$ cat src/rtl/address_gen_unit.sv
// Effective-address generator: a lane-loadable address register with inc/dec and
// a signed/unsigned index add, plus an optional one-cycle page-crossing fix-up.
module address_gen_unit #(
    parameter int              DATA_W       = 8,
    parameter int              ADDR_W       = 16,
    parameter logic [ADDR_W-1:0] RESET_VECTOR = 16'hFFFC,
    parameter bit              PAGE_FIXUP   = 1'b1,
    localparam int             LANES        = ADDR_W / DATA_W,
    localparam int             SW           = (LANES > 1) ? $clog2(LANES) : 1
) (
    input  logic              i_clk,
    input  logic              i_rst,
    input  logic              i_clk_en,
    input  logic              i_wr,
    input  logic [SW-1:0]     i_byte_sel,
    input  logic [SW-1:0]     i_rd_sel,
    input  logic              i_inc,
    input  logic              i_dec,
    input  logic              i_add_index,
    input  logic              i_index_signed,
    input  logic              i_wrap_page,
    input  logic [DATA_W-1:0] i_index,
    input  logic [DATA_W-1:0] i_data_in,
    output logic [DATA_W-1:0] o_data_out,
    output logic [ADDR_W-1:0] o_addr,
    output logic              o_busy,
    output logic              o_page_cross,
    output logic              o_state
);
    localparam int UW = ADDR_W - DATA_W;

    typedef enum logic {IDLE = 1'b0, FIXUP = 1'b1} state_t;

    state_t              r_state, w_state_next;
    logic [ADDR_W-1:0]   r_addr, w_addr_next;
    logic                r_page_cross, w_page_cross_next;
    logic                r_fix_inc, w_fix_inc_next;

    logic [DATA_W-1:0]   w_low;
    logic [UW-1:0]       w_upper;
    logic [DATA_W:0]     w_sum;
    logic                w_carry;
    logic                w_neg;
    logic                w_cross;
    logic [UW-1:0]       w_upper_adj;
    logic [UW-1:0]       w_upper_fix;

    assign w_low   = r_addr[DATA_W-1:0];
    assign w_upper = r_addr[ADDR_W-1:DATA_W];
    assign w_sum   = {1'b0, w_low} + {1'b0, i_index};
    assign w_carry = w_sum[DATA_W];
    assign w_neg   = i_index_signed & i_index[DATA_W-1];
    // Carry out and the sign-extension borrow cancel each other; only one alone moves the page.
    assign w_cross     = w_carry ^ w_neg;
    assign w_upper_adj = w_carry ? (w_upper + 1'b1) : (w_upper - 1'b1);
    assign w_upper_fix = r_fix_inc ? (w_upper + 1'b1) : (w_upper - 1'b1);

    always_comb begin
        w_state_next      = r_state;
        w_addr_next       = r_addr;
        w_page_cross_next = 1'b0;
        w_fix_inc_next    = r_fix_inc;
        if (r_state == FIXUP) begin
            w_addr_next[ADDR_W-1:DATA_W] = w_upper_fix;
            w_state_next                 = IDLE;
        end else if (i_wr) begin
            for (int l = 0; l < LANES; l++) begin
                if (int'(i_byte_sel) == l) begin
                    w_addr_next[l*DATA_W +: DATA_W] = i_data_in;
                end
            end
        end else if (i_inc) begin
            w_addr_next = r_addr + 1'b1;
        end else if (i_dec) begin
            w_addr_next = r_addr - 1'b1;
        end else if (i_add_index) begin
            w_addr_next[DATA_W-1:0] = w_sum[DATA_W-1:0];
            if (!i_wrap_page && w_cross) begin
                w_page_cross_next = 1'b1;
                if (PAGE_FIXUP) begin
                    w_state_next   = FIXUP;
                    w_fix_inc_next = w_carry;
                end else begin
                    w_addr_next[ADDR_W-1:DATA_W] = w_upper_adj;
                end
            end
        end
    end

    always_ff @(posedge i_clk) begin
        if (i_rst) begin
            r_state      <= IDLE;
            r_addr       <= RESET_VECTOR;
            r_page_cross <= 1'b0;
            r_fix_inc    <= 1'b0;
        end else if (i_clk_en) begin
            r_state      <= w_state_next;
            r_addr       <= w_addr_next;
            r_page_cross <= w_page_cross_next;
            r_fix_inc    <= w_fix_inc_next;
        end
    end

    always_comb begin
        o_data_out = '0;
        for (int l = 0; l < LANES; l++) begin
            if (int'(i_rd_sel) == l) begin
                o_data_out = r_addr[l*DATA_W +: DATA_W];
            end
        end
    end

    assign o_addr       = r_addr;
    assign o_busy       = (r_state == FIXUP);
    assign o_page_cross = r_page_cross;
    assign o_state      = r_state;
endmodule
$ cat config.mk
export PLATFORM = ihp-sg13g2
export DESIGN_NAME = address_gen_unit
export DESIGN_NICKNAME = d
export VERILOG_FILES = /design/src/rtl/address_gen_unit.sv
export SDC_FILE = /design/constraint.sdc
export NUM_CORES = 1
export LEC_CHECK = 0
export BUFFER_PORTS_ARGS = -buffer_cell sg13g2_buf_2
export CAP_MARGIN = 20
export CORE_MARGIN = 20
export CORE_UTILIZATION = 42
export CTS_CLUSTER_DIAMETER = 50
export DETAILED_ROUTE_END_ITERATION = 8
export PLACE_DENSITY = 0.64
export SLEW_MARGIN = 5
export SYNTH_ARGS = -nofsm -noshare
export SYNTH_HDL_FRONTEND = slang
export SYNTH_SLANG_ARGS = --single-unit
$ cat constraint.sdc
create_clock -name i_clk -period 3.15 [get_ports i_clk]
set_clock_uncertainty 0.05 [all_clocks]
set_input_delay 0.315 -clock i_clk [delete_from_list [all_inputs] [get_ports i_clk]]
set_output_delay 0.315 -clock i_clk [all_outputs]
set_load 0.05 [all_outputs]
Word level (Yosys, flattened, before mapping)
Index checks and enable logic that the tools add are counted.
{"block": "classes", "n_mux": 16, "n_eq_ne": 2, "reduce_logical": 7, "add_sub_neg": 5, "bitwise_logic": 6}
{"operator": "2-to-1 mux 8 bit", "count": 8}
{"operator": "2-to-1 mux 16 bit", "count": 2}
{"operator": "adder 16 x 1 -> 16 bit (second input constant)", "count": 1}
{"operator": "subtractor 16 x 1 -> 16 bit (second input constant)", "count": 1}
{"operator": "adder 8 x 8 -> 9 bit", "count": 1}
{"operator": "adder 8 x 1 -> 8 bit (second input constant)", "count": 1}
{"operator": "nonzero test 4 bit", "count": 2}
{"operator": "subtractor 8 x 1 -> 8 bit (second input constant)", "count": 1}
{"operator": "AND reduction 7 bit", "count": 1}
{"operator": "2-to-1 mux 1 bit", "count": 6}
{"operator": "inverter 1 bit", "count": 4}
{"operator": "AND reduction 4 bit", "count": 1}
{"operator": "!= test 3 x 1 -> 1 bit (second input constant)", "count": 1}
{"operator": "AND reduction 3 bit", "count": 1}
{"operator": "!= test 2 bit (second input constant)", "count": 1}
{"operator": "bitwise AND 1 bit", "count": 1}
{"operator": "logical AND 1 bit", "count": 1}
{"operator": "zero test 1 bit", "count": 1}
{"operator": "bitwise XOR 1 bit", "count": 1}
{"block": "totals", "regBits": 18, "word_cells": 40, "in_bits": 27}

Longest topological paths before layout
Gate-level depths: netlist of run 1.
{"block": "logic_depth", "depth_word": 9, "mapped_depth": 9, "mapped_depth_nobuf": 7}

Worst setup path before layout of run 1
Ideal clock, no wire load.
{"block": "synth_timing", "path_type": "register -> register", "start": "reg r_addr[0] (netlist: o_addr[0])", "end": "reg r_addr[13] (netlist: o_addr[13])", "t_required_ns": 2.973, "setup_time_ns": 0.127, "arrival_time_ns": 1.418, "path_buffers": 1, "period_less_slack_ns": 1.595, "setup_slack_ns": 1.555, "stages_incl_launch_ff": 9, "path_cell_list": "dfrbpq_1 -> buf_8 -> nand3_1 -> nor4_2 -> and2_1 -> mux2_1 -> xnor2_1 -> nor4_1 -> nor3_2"}
{"block": "synth_between", "elab_chain_cells": 5, "word_cells_on_any_way": 6}
{"element": "start, declared", "line": "35", "source": "logic [ADDR_W-1:0] r_addr, w_addr_next;"}
{"element": "start signal, assigned", "line": "98", "source": "r_addr <= w_addr_next;"}
{"element": "subtractor 16 x 1 -> 16 bit", "line": "75", "source": "w_addr_next = r_addr - 1'b1;"}
{"element": "2-to-1 mux 8 bit", "line": "74", "source": "end else if (i_dec) begin"}
{"element": "2-to-1 mux 16 bit *", "line": "72", "source": "end else if (i_inc) begin"}
{"element": "2-to-1 mux 16 bit *", "line": "66", "source": "end else if (i_wr) begin"}
{"element": "2-to-1 mux 8 bit *", "line": "63", "source": "if (r_state == FIXUP) begin"}
Every way passes the cells marked *; elsewhere a longest branch is shown, timed or not. The select of a mux whose other input is x is not followed.
A chain may end at the register's enable or synchronous reset.

Worst setup path after layout of run 1
{"block": "layout_timing", "start": "in i_inc", "end": "reg r_addr[2] (netlist: o_addr[2])"}
{"block": "layout_between", "elab_chain_cells": 2, "word_cells_on_any_way": 4}
{"element": "start, declared", "line": "17", "source": "input logic i_inc,"}
{"element": "nonzero test 4 bit (no line) / 2-to-1 mux 16 bit (equally long branches)"}
{"element": "AND reduction 4 bit (no line) / 2-to-1 mux 16 bit (equally long branches)"}
Several ways; a longest one is shown, not always the timed one.

==> results of run 1 <==
-- registers in the layout, summed over array words and instances (netlist names) --
register	cells
o_addr	16
o_page_cross	1
r_fix_inc	1
-- metal layers --
metal	share of wire	track usage
Metal2	0.53	0.204
Metal3	0.42	0.110
Metal4	0.043	0
Metal5	0	0
-- layout make-up --
class,count,area share
clock buffer,5,0.0151
clock inverter,2,0.00227
timing repair buffer,83,0.146
tie,18,0.0272
inverter,17,0.0197
sequential,18,0.184
multi-input combinational,285,0.606
-- cell usage after synthesis (2+ instances only) --
master,count,area [um2]
nand3_1,18,163
buf_8,2,47.2
a221oi_1,5,72.6
a21oi_1,29,263
mux2_1,13,236
nand4_1,5,54.4
nand3b_1,3,38.1
xnor2_1,16,232
nor4_1,6,65.3
or3_1,5,63.5
nor3_1,26,236
and3_1,6,76.2
and2_1,9,81.6
nor3_2,2,32.7
nand2b_1,6,54.4
nand2_1,29,210
and4_1,3,43.5
buf_1,19,138
xor2_1,3,43.5
inv_1,16,87.1
buf_2,4,36.3
nor2b_1,7,63.5
a21o_1,7,88.9
a22oi_1,14,152
or2_1,2,18.1
o21ai_1,37,336
nor2_1,30,218
dfrbpq_1,18,882
-- cells in the final DEF (no fill, tap or decap), drive strengths merged, types with 5 or more instances in the layout --
cell type	n
a21o	7
a21oi	30
a221oi	5
a22oi	14
and2	9
and3	6
buf	88
dfrbpq	18
inv	19
mux2	14
nand2	29
nand2b	6
nand3	18
nand4	5
nor2	30
nor2b	7
nor3	28
nor4	7
o21ai	37
or3	5
tiehi	18
xnor2	16
-- power groups by stage --
stage	Sequential [W]	Clock, W	Combinational (W)
finish	0.000320	0.000125	0.000221
global route	0.000322	0.000136	0.000239
global placement	0.000323	0	0.000219
floorplan	0.000339	0	0.000138
detailed placement	0.000324	0	0.000219
CTS	0.000320	0.000126	0.000220
-- metrics by stage --
step / hold WS, ns / worst slack (ns) / power, W / util / std cells
after global routing: 0.247 / 1.25 / 0.000697 / 0.514 / 428
after global placement: 0.331 / 1.23 / 0.000542 / 0.505 / 421
after CTS: 0.244 / 1.40 / 0.000667 / 0.514 / 428
after detailed placement: 0.335 / 1.24 / 0.000543 / 0.505 / 421
final: 0.239 / 1.38 / 0.000666 / 0.514 / 428
after floorplan: 0.388 / 1.55 / 0.000477 / - / 364
-- cell families after synthesis --
family | Yosys count | share of synthesized area
AO/OA/AOI/OAI | 93 | 0.224
XOR/XNOR | 19 | 0.0668
flip-flops | 18 | 0.214
other | 1 | 0.00176
multiplexers | 14 | 0.0620
AND/OR/NAND/NOR | 159 | 0.352
buffers and inverters | 43 | 0.0800
-- how the worst min path moves through the flow --
stage	slack, ns	start	endpoint
detailed placement	0.34	r_fix_inc	r_fix_inc
global route	0.25	i_rst	o_addr[1]
finish	0.24	i_rst	o_addr[1]
CTS	0.24	i_rst	o_addr[1]
global placement	0.33	r_fix_inc	r_fix_inc
floorplan	0.39	i_data_in[3]	o_addr[11]
==> results_dict.tcl, run 1 <==
set metrics [dict create \
    drv_cap 0 \
    root_buffer "buf_4" \
    rrSetupSlack_ns 1.39 \
    ys_ff_latch 18 \
    multiInputGateArea_mm2 0.00291 \
    max_freq_mhz 566 \
    period_minus_slack_ns 1.77 \
    num_rows 25 \
    drt_iter0_markers 179 \
    yosysUniqueCellTypes 35 \
    hold_viol 0 \
    grt_pass1_vias 2620 \
    p_sw_w 0.000221 \
    io_buffers 53 \
    wire_per_inst_um 25.5 \
    grt_pass1_wl_um 16800 \
    setup_violations 0 \
    path_cells "buf_2 -> buf_1 -> inv_1 -> nand2_1 -> nor3_1 -> nand2b_1 -> buf_1 -> nor3_1 -> a21oi_1 -> a21o_1" \
    viasPerCell 6.32 \
    gr-total-overflow 0 \
    drv_fanout 0 \
    worst_slew_pin_slew_ns 0.390 \
    antenna_cells 0 \
    drive_gt1_frac 0.152 \
    path_clk_slew_ns 0.06 \
    hold_class "in2reg" \
    post-route-drc-count 0 \
    hpwl_um 8920 \
    endpoint "o_addr[2]" \
    vias 2704 \
    taps 0 \
    clk_latency_ns 0.20 \
    nets 455 \
    whs_path_depth 2 \
    path_buf_inv 4 \
    power.internal_w 0.000445 \
    path_max_fanout 8 \
    synthesis.area_mm2 0.00413 \
    numCtsBuffers 5 \
    slew_viol_final 0 \
    grt_setup_unrepaired "false" \
    ioPinCount 54 \
    power_frac_comb 0.332 \
    routed_wl_um 10900 \
    clockPowerShare 0.188 \
    crit_type "in2reg" \
    cts_resized 0 \
    syn_inst 347 \
    wl_metal4_um 464 \
    rr_endpoint "o_addr[7]" \
    wl_metal3_um 4610 \
    antenna_found_initial 0 \
    final_area_mm2 0.00480 \
    design.core.area_mm2 0.00934 \
    cp.depth 10 \
    postCtsSetupBuffers 0 \
    critPathLaunch "i_inc" \
    yosysWarnings 1 \
    tritoncts "built" \
    arrival_ns 1.78 \
    relSlewSlack 0.845 \
    cp_top_family "simple AND/OR/NAND/NOR gates" \
    chipHeight_um 139 \
    leakagePower_nw 299 \
    syn_to_final_growth_pct 16.2 \
    worstReg2RegStart "o_addr[0]" \
    gp_congestion 0.503 \
    tns_ns 0 \
    p_seq_frac 0.480 \
    start_util 0.442 \
    status "complete, no violations" \
    nFillCells 584 \
    cts.sinks 18 \
    worst_setup_path_start_kind "primary input" \
    first_pass_iters 4 \
    place_area_mm2 0.00472 \
    ctsHoldBuffers 0 \
    cts_max_path_buffers 2 \
    dieWidth_um 139 \
    finalCritPeriodShare 0.561 \
    max_stage_delay_ns 0.26 \
    critPathRequiredTime_ns 3.16 \
    seqCellArea_um2 882 \
    reg2regPathDepth 8 \
    power_density_mw_per_mm2 139 \
    ir_drop_uv 966 \
    fp.dieArea_mm2 0.0194 \
    grt_start_max_net_pins 9 \
    end_kind "flip-flop" \
    htreeDepth 2 \
    syn_area_per_cell_um2 11.9 \
    p_sw_frac 0.332 \
    ys_seq_area_frac 0.214 \
    groute.usage.overall 0.0755 \
    critPathSlowestCell "nand2_1" \
    synth_flop_cell "dfrbpq_1" \
    wl_metal2_um 5830 \
    postRouteAntennaNets 0 \
]
Power figures use the tool's default switching activity.
==> inputs of run 2 (changes only) <==
--- a/config.mk
+++ b/config.mk
@@ -5,13 +5,14 @@
 export SDC_FILE = /design/constraint.sdc
 export NUM_CORES = 1
 export LEC_CHECK = 0
+export ABC_AREA = 1
 export BUFFER_PORTS_ARGS = -buffer_cell sg13g2_buf_2
 export CAP_MARGIN = 20
 export CORE_MARGIN = 20
 export CORE_UTILIZATION = 42
 export CTS_CLUSTER_DIAMETER = 50
 export DETAILED_ROUTE_END_ITERATION = 8
-export PLACE_DENSITY = 0.64
+export PLACE_DENSITY = 0.67
 export SLEW_MARGIN = 5
 export SYNTH_ARGS = -nofsm -noshare
 export SYNTH_HDL_FRONTEND = slang
==> constraint.sdc (replaced) <==
create_clock -name i_clk -period 1.5 [get_ports i_clk]
set_clock_uncertainty 0.05 [all_clocks]
set_input_delay 0.15 -clock i_clk [delete_from_list [all_inputs] [get_ports i_clk]]
set_output_delay 0.15 -clock i_clk [all_outputs]
set_load 0.05 [all_outputs]
==> run 2 against run 1 <==
The flow now finishes with violations (setup timing). Via count shrank 5.2%. Highest routed layer is now Metal5. Wire length fell by 9.4%. Non-clock buffer count increased by 39. Clock power up 110%. Total power rose by 120%. Critical endpoint is now o_addr[12].
==> results_dict.tcl, run 2 <==
set metrics [dict create \
    status "finished, violations left" \
    failed_checks "setup timing" \
    hold_class "in2reg" \
    pre_cts_ws_ns -0.111 \
    path_clk_slew_ns 0.05 \
    arrival_ns 1.67 \
    finalCritPeriodShare 1.09 \
    tns_ns -0.606 \
    drv_cap 0 \
    end_kind "flip-flop" \
    mostFrequentLayoutCells "nand2_1 (70), buf_1 (62), buf_2 (60), a21oi_1 (46), o21ai_1 (40)" \
    cp_top_family "simple AND/OR/NAND/NOR gates" \
    hpwl_um 7910 \
    drive_gt1_frac 0.223 \
    ir_drop_uv 10100 \
    grt_setup_unrepaired "true" \
    wire_per_inst_um 20.8 \
    hold_viol 0 \
    groute.usage.overall 0.0754 \
    max_freq_mhz 611 \
    multiInputGateArea_mm2 0.00261 \
    leakagePower_nw 245 \
    antenna_found_initial 0 \
    antenna_cells 0 \
    yosysUniqueCellTypes 32 \
    syn_to_final_growth_pct 27.5 \
    worst_setup_path_start_kind "flip-flop" \
    slew_viol_final 0 \
    yosysMostFrequentCell "nand2_1" \
    htreeDepth 2 \
    tritoncts "built" \
    synthTopCellsByCount "nand2_1 (81), a21oi_1 (48), o21ai_1 (40), inv_1 (29), nand3_1 (21)" \
    place_inst 447 \
    crit_type "reg2reg" \
    fp.dieArea_mm2 0.0184 \
    io_buffers 53 \
    final_cells 475 \
    power_density_mw_per_mm2 299 \
    setup_violations 7 \
    ctsHoldBuffers 0 \
    final_common_cell "nand2_1" \
    seqCellArea_um2 891 \
    cts_max_path_buffers 2 \
    synth_flop_cell "dfrbpq_1" \
    drt_iter0_markers 127 \
    grt_start_max_net_pins 9 \
    syn_area_per_cell_um2 11.1 \
    relSlewSlack 0.888 \
    routed_wl_um 9880 \
    period_minus_slack_ns 1.64 \
    num_rows 24 \
    gp_congestion 0.533 \
    clk_latency_ns 0.20 \
    ys_ff_latch 18 \
    critPathSlowestCell "dfrbpq_2" \
    ioPinCount 54 \
    critPathRequiredTime_ns 1.53 \
    syn_inst 346 \
    max_stage_delay_ns 0.20 \
    postRouteAntennaNets 0 \
    path_buf_inv 4 \
    post-route-drc-count 0 \
    taps 0 \
    synthTopCellsByArea "dfrbpq_1 (23%), nand2_1 (15%), a21oi_1 (11%)" \
    root_buffer "buf_4" \
    nFillCells 576 \
    largest_reg_flops 16 \
    ys_seq_area_frac 0.229 \
    chipHeight_um 136 \
    design.core.area_mm2 0.00867 \
    first_pass_iters 4 \
    path_max_fanout 4 \
    nets 502 \
    grt_pass1_wl_um 15600 \
    drv_fanout 0 \
    grt_pass1_vias 2574 \
    viasPerCell 5.40 \
    vias 2564 \
    synthesis.area_mm2 0.00385 \
    worst_slew_pin_slew_ns 0.280 \
    yosysTopAreaCell "dfrbpq_1" \
    numCtsBuffers 5 \
    setup_slack_ns -0.135 \
    start_util 0.444 \
    gr-total-overflow 0 \
    yosysWarnings 1 \
    dieWidth_um 136 \
    path_cells "nor2_2 -> nand2_2 -> nor2_2 -> nand2_2 -> nor3_2 -> nand2_2 -> nor3_2 -> inv_2 -> o21ai_1 -> buf_1 -> buf_1 -> buf_1 -> a21oi_1 -> nor3_1 -> o21ai_1 -> nand2_1" \
    synth_top_area_frac 0.229 \
    cts.sinks 18 \
]
==> run 2: changes by cell type after synthesis, moves of 13 or more <==
cell,before,now
nor3_1,26,6
buf_1,19,6
inv_1,16,29
mux2_1,13,0
nand2_1,29,81
a22oi_1,14,1
a21oi_1,29,48
==> run 2: final timing paths <==
kind | startpoint | endpoint | slack [ns] | cells after the start
max | o_addr[0] | o_addr[12] | -0.14 | 16
min | i_rst | o_page_cross | 0.11 | 2
max reg2reg | o_addr[0] | o_addr[12] | -0.14 | 16
min reg2reg | o_addr[9] | o_addr[9] | 0.33 | 2
==> run 2: final cells by class <==
| type | instances | share of cell area |
|---|---|---|
| sequential | 18 | 0.182 |
| inverter | 34 | 0.0396 |
| tie | 18 | 0.0266 |
| clock buffer | 5 | 0.0148 |
| multi-input combinational | 276 | 0.532 |
| timing repair buffer | 122 | 0.203 |
| clock inverter | 2 | 0.00222 |
==> run 2: per-layer routing <==
layer   share of wire  wire length (um)  global-route usage  vias up
Metal1              -                 -                   -     1392
Metal2           0.52              5090               0.186     1098
Metal3           0.44              4320               0.120       72
Metal4          0.046               458             0.00415        2
Metal5        0.00071                 7                   0        -
==> run 2: cells by family after synthesis <==
kind of cell	share of synthesized area
buffers and inverters	0.108
and+or+nand+nor	0.339
AOI/OAI and AO/OA	0.236
DFF	0.229
other	0.00189
xor gates and xnor gates	0.0868
==> run 2: power by group <==
| group | internal (W) | total (W) | switching [W] |
|---|---|---|---|
| sequential | 0.000659 | 0.000692 | 0.0000334 |
| clock | 0.000127 | 0.000257 | 0.000130 |
| combinational | 0.000183 | 0.000516 | 0.000333 |
| total | 0.000969 | 0.00147 | 0.000497 |
==> run 2: through the flow <==
stage          hold WS [ns]  area [um2]  total power [W]  utilization
6_report              0.106        4900          0.00147        0.566
2_1_floorplan         0.207        3980          0.00104            -
5_1_grt               0.103        4900          0.00155        0.566
3_5_place_dp          0.304        4590          0.00119        0.530
4_1_cts              0.0980        4830          0.00146        0.558
3_3_place_gp          0.305        4590          0.00118        0.530
==> run 2: repair_timing <==
item	in CTS	in global routing
resized for setup	10	11
setup buffers	16	6
endpoints found under the setup margin	9	13
pin swaps	8	9
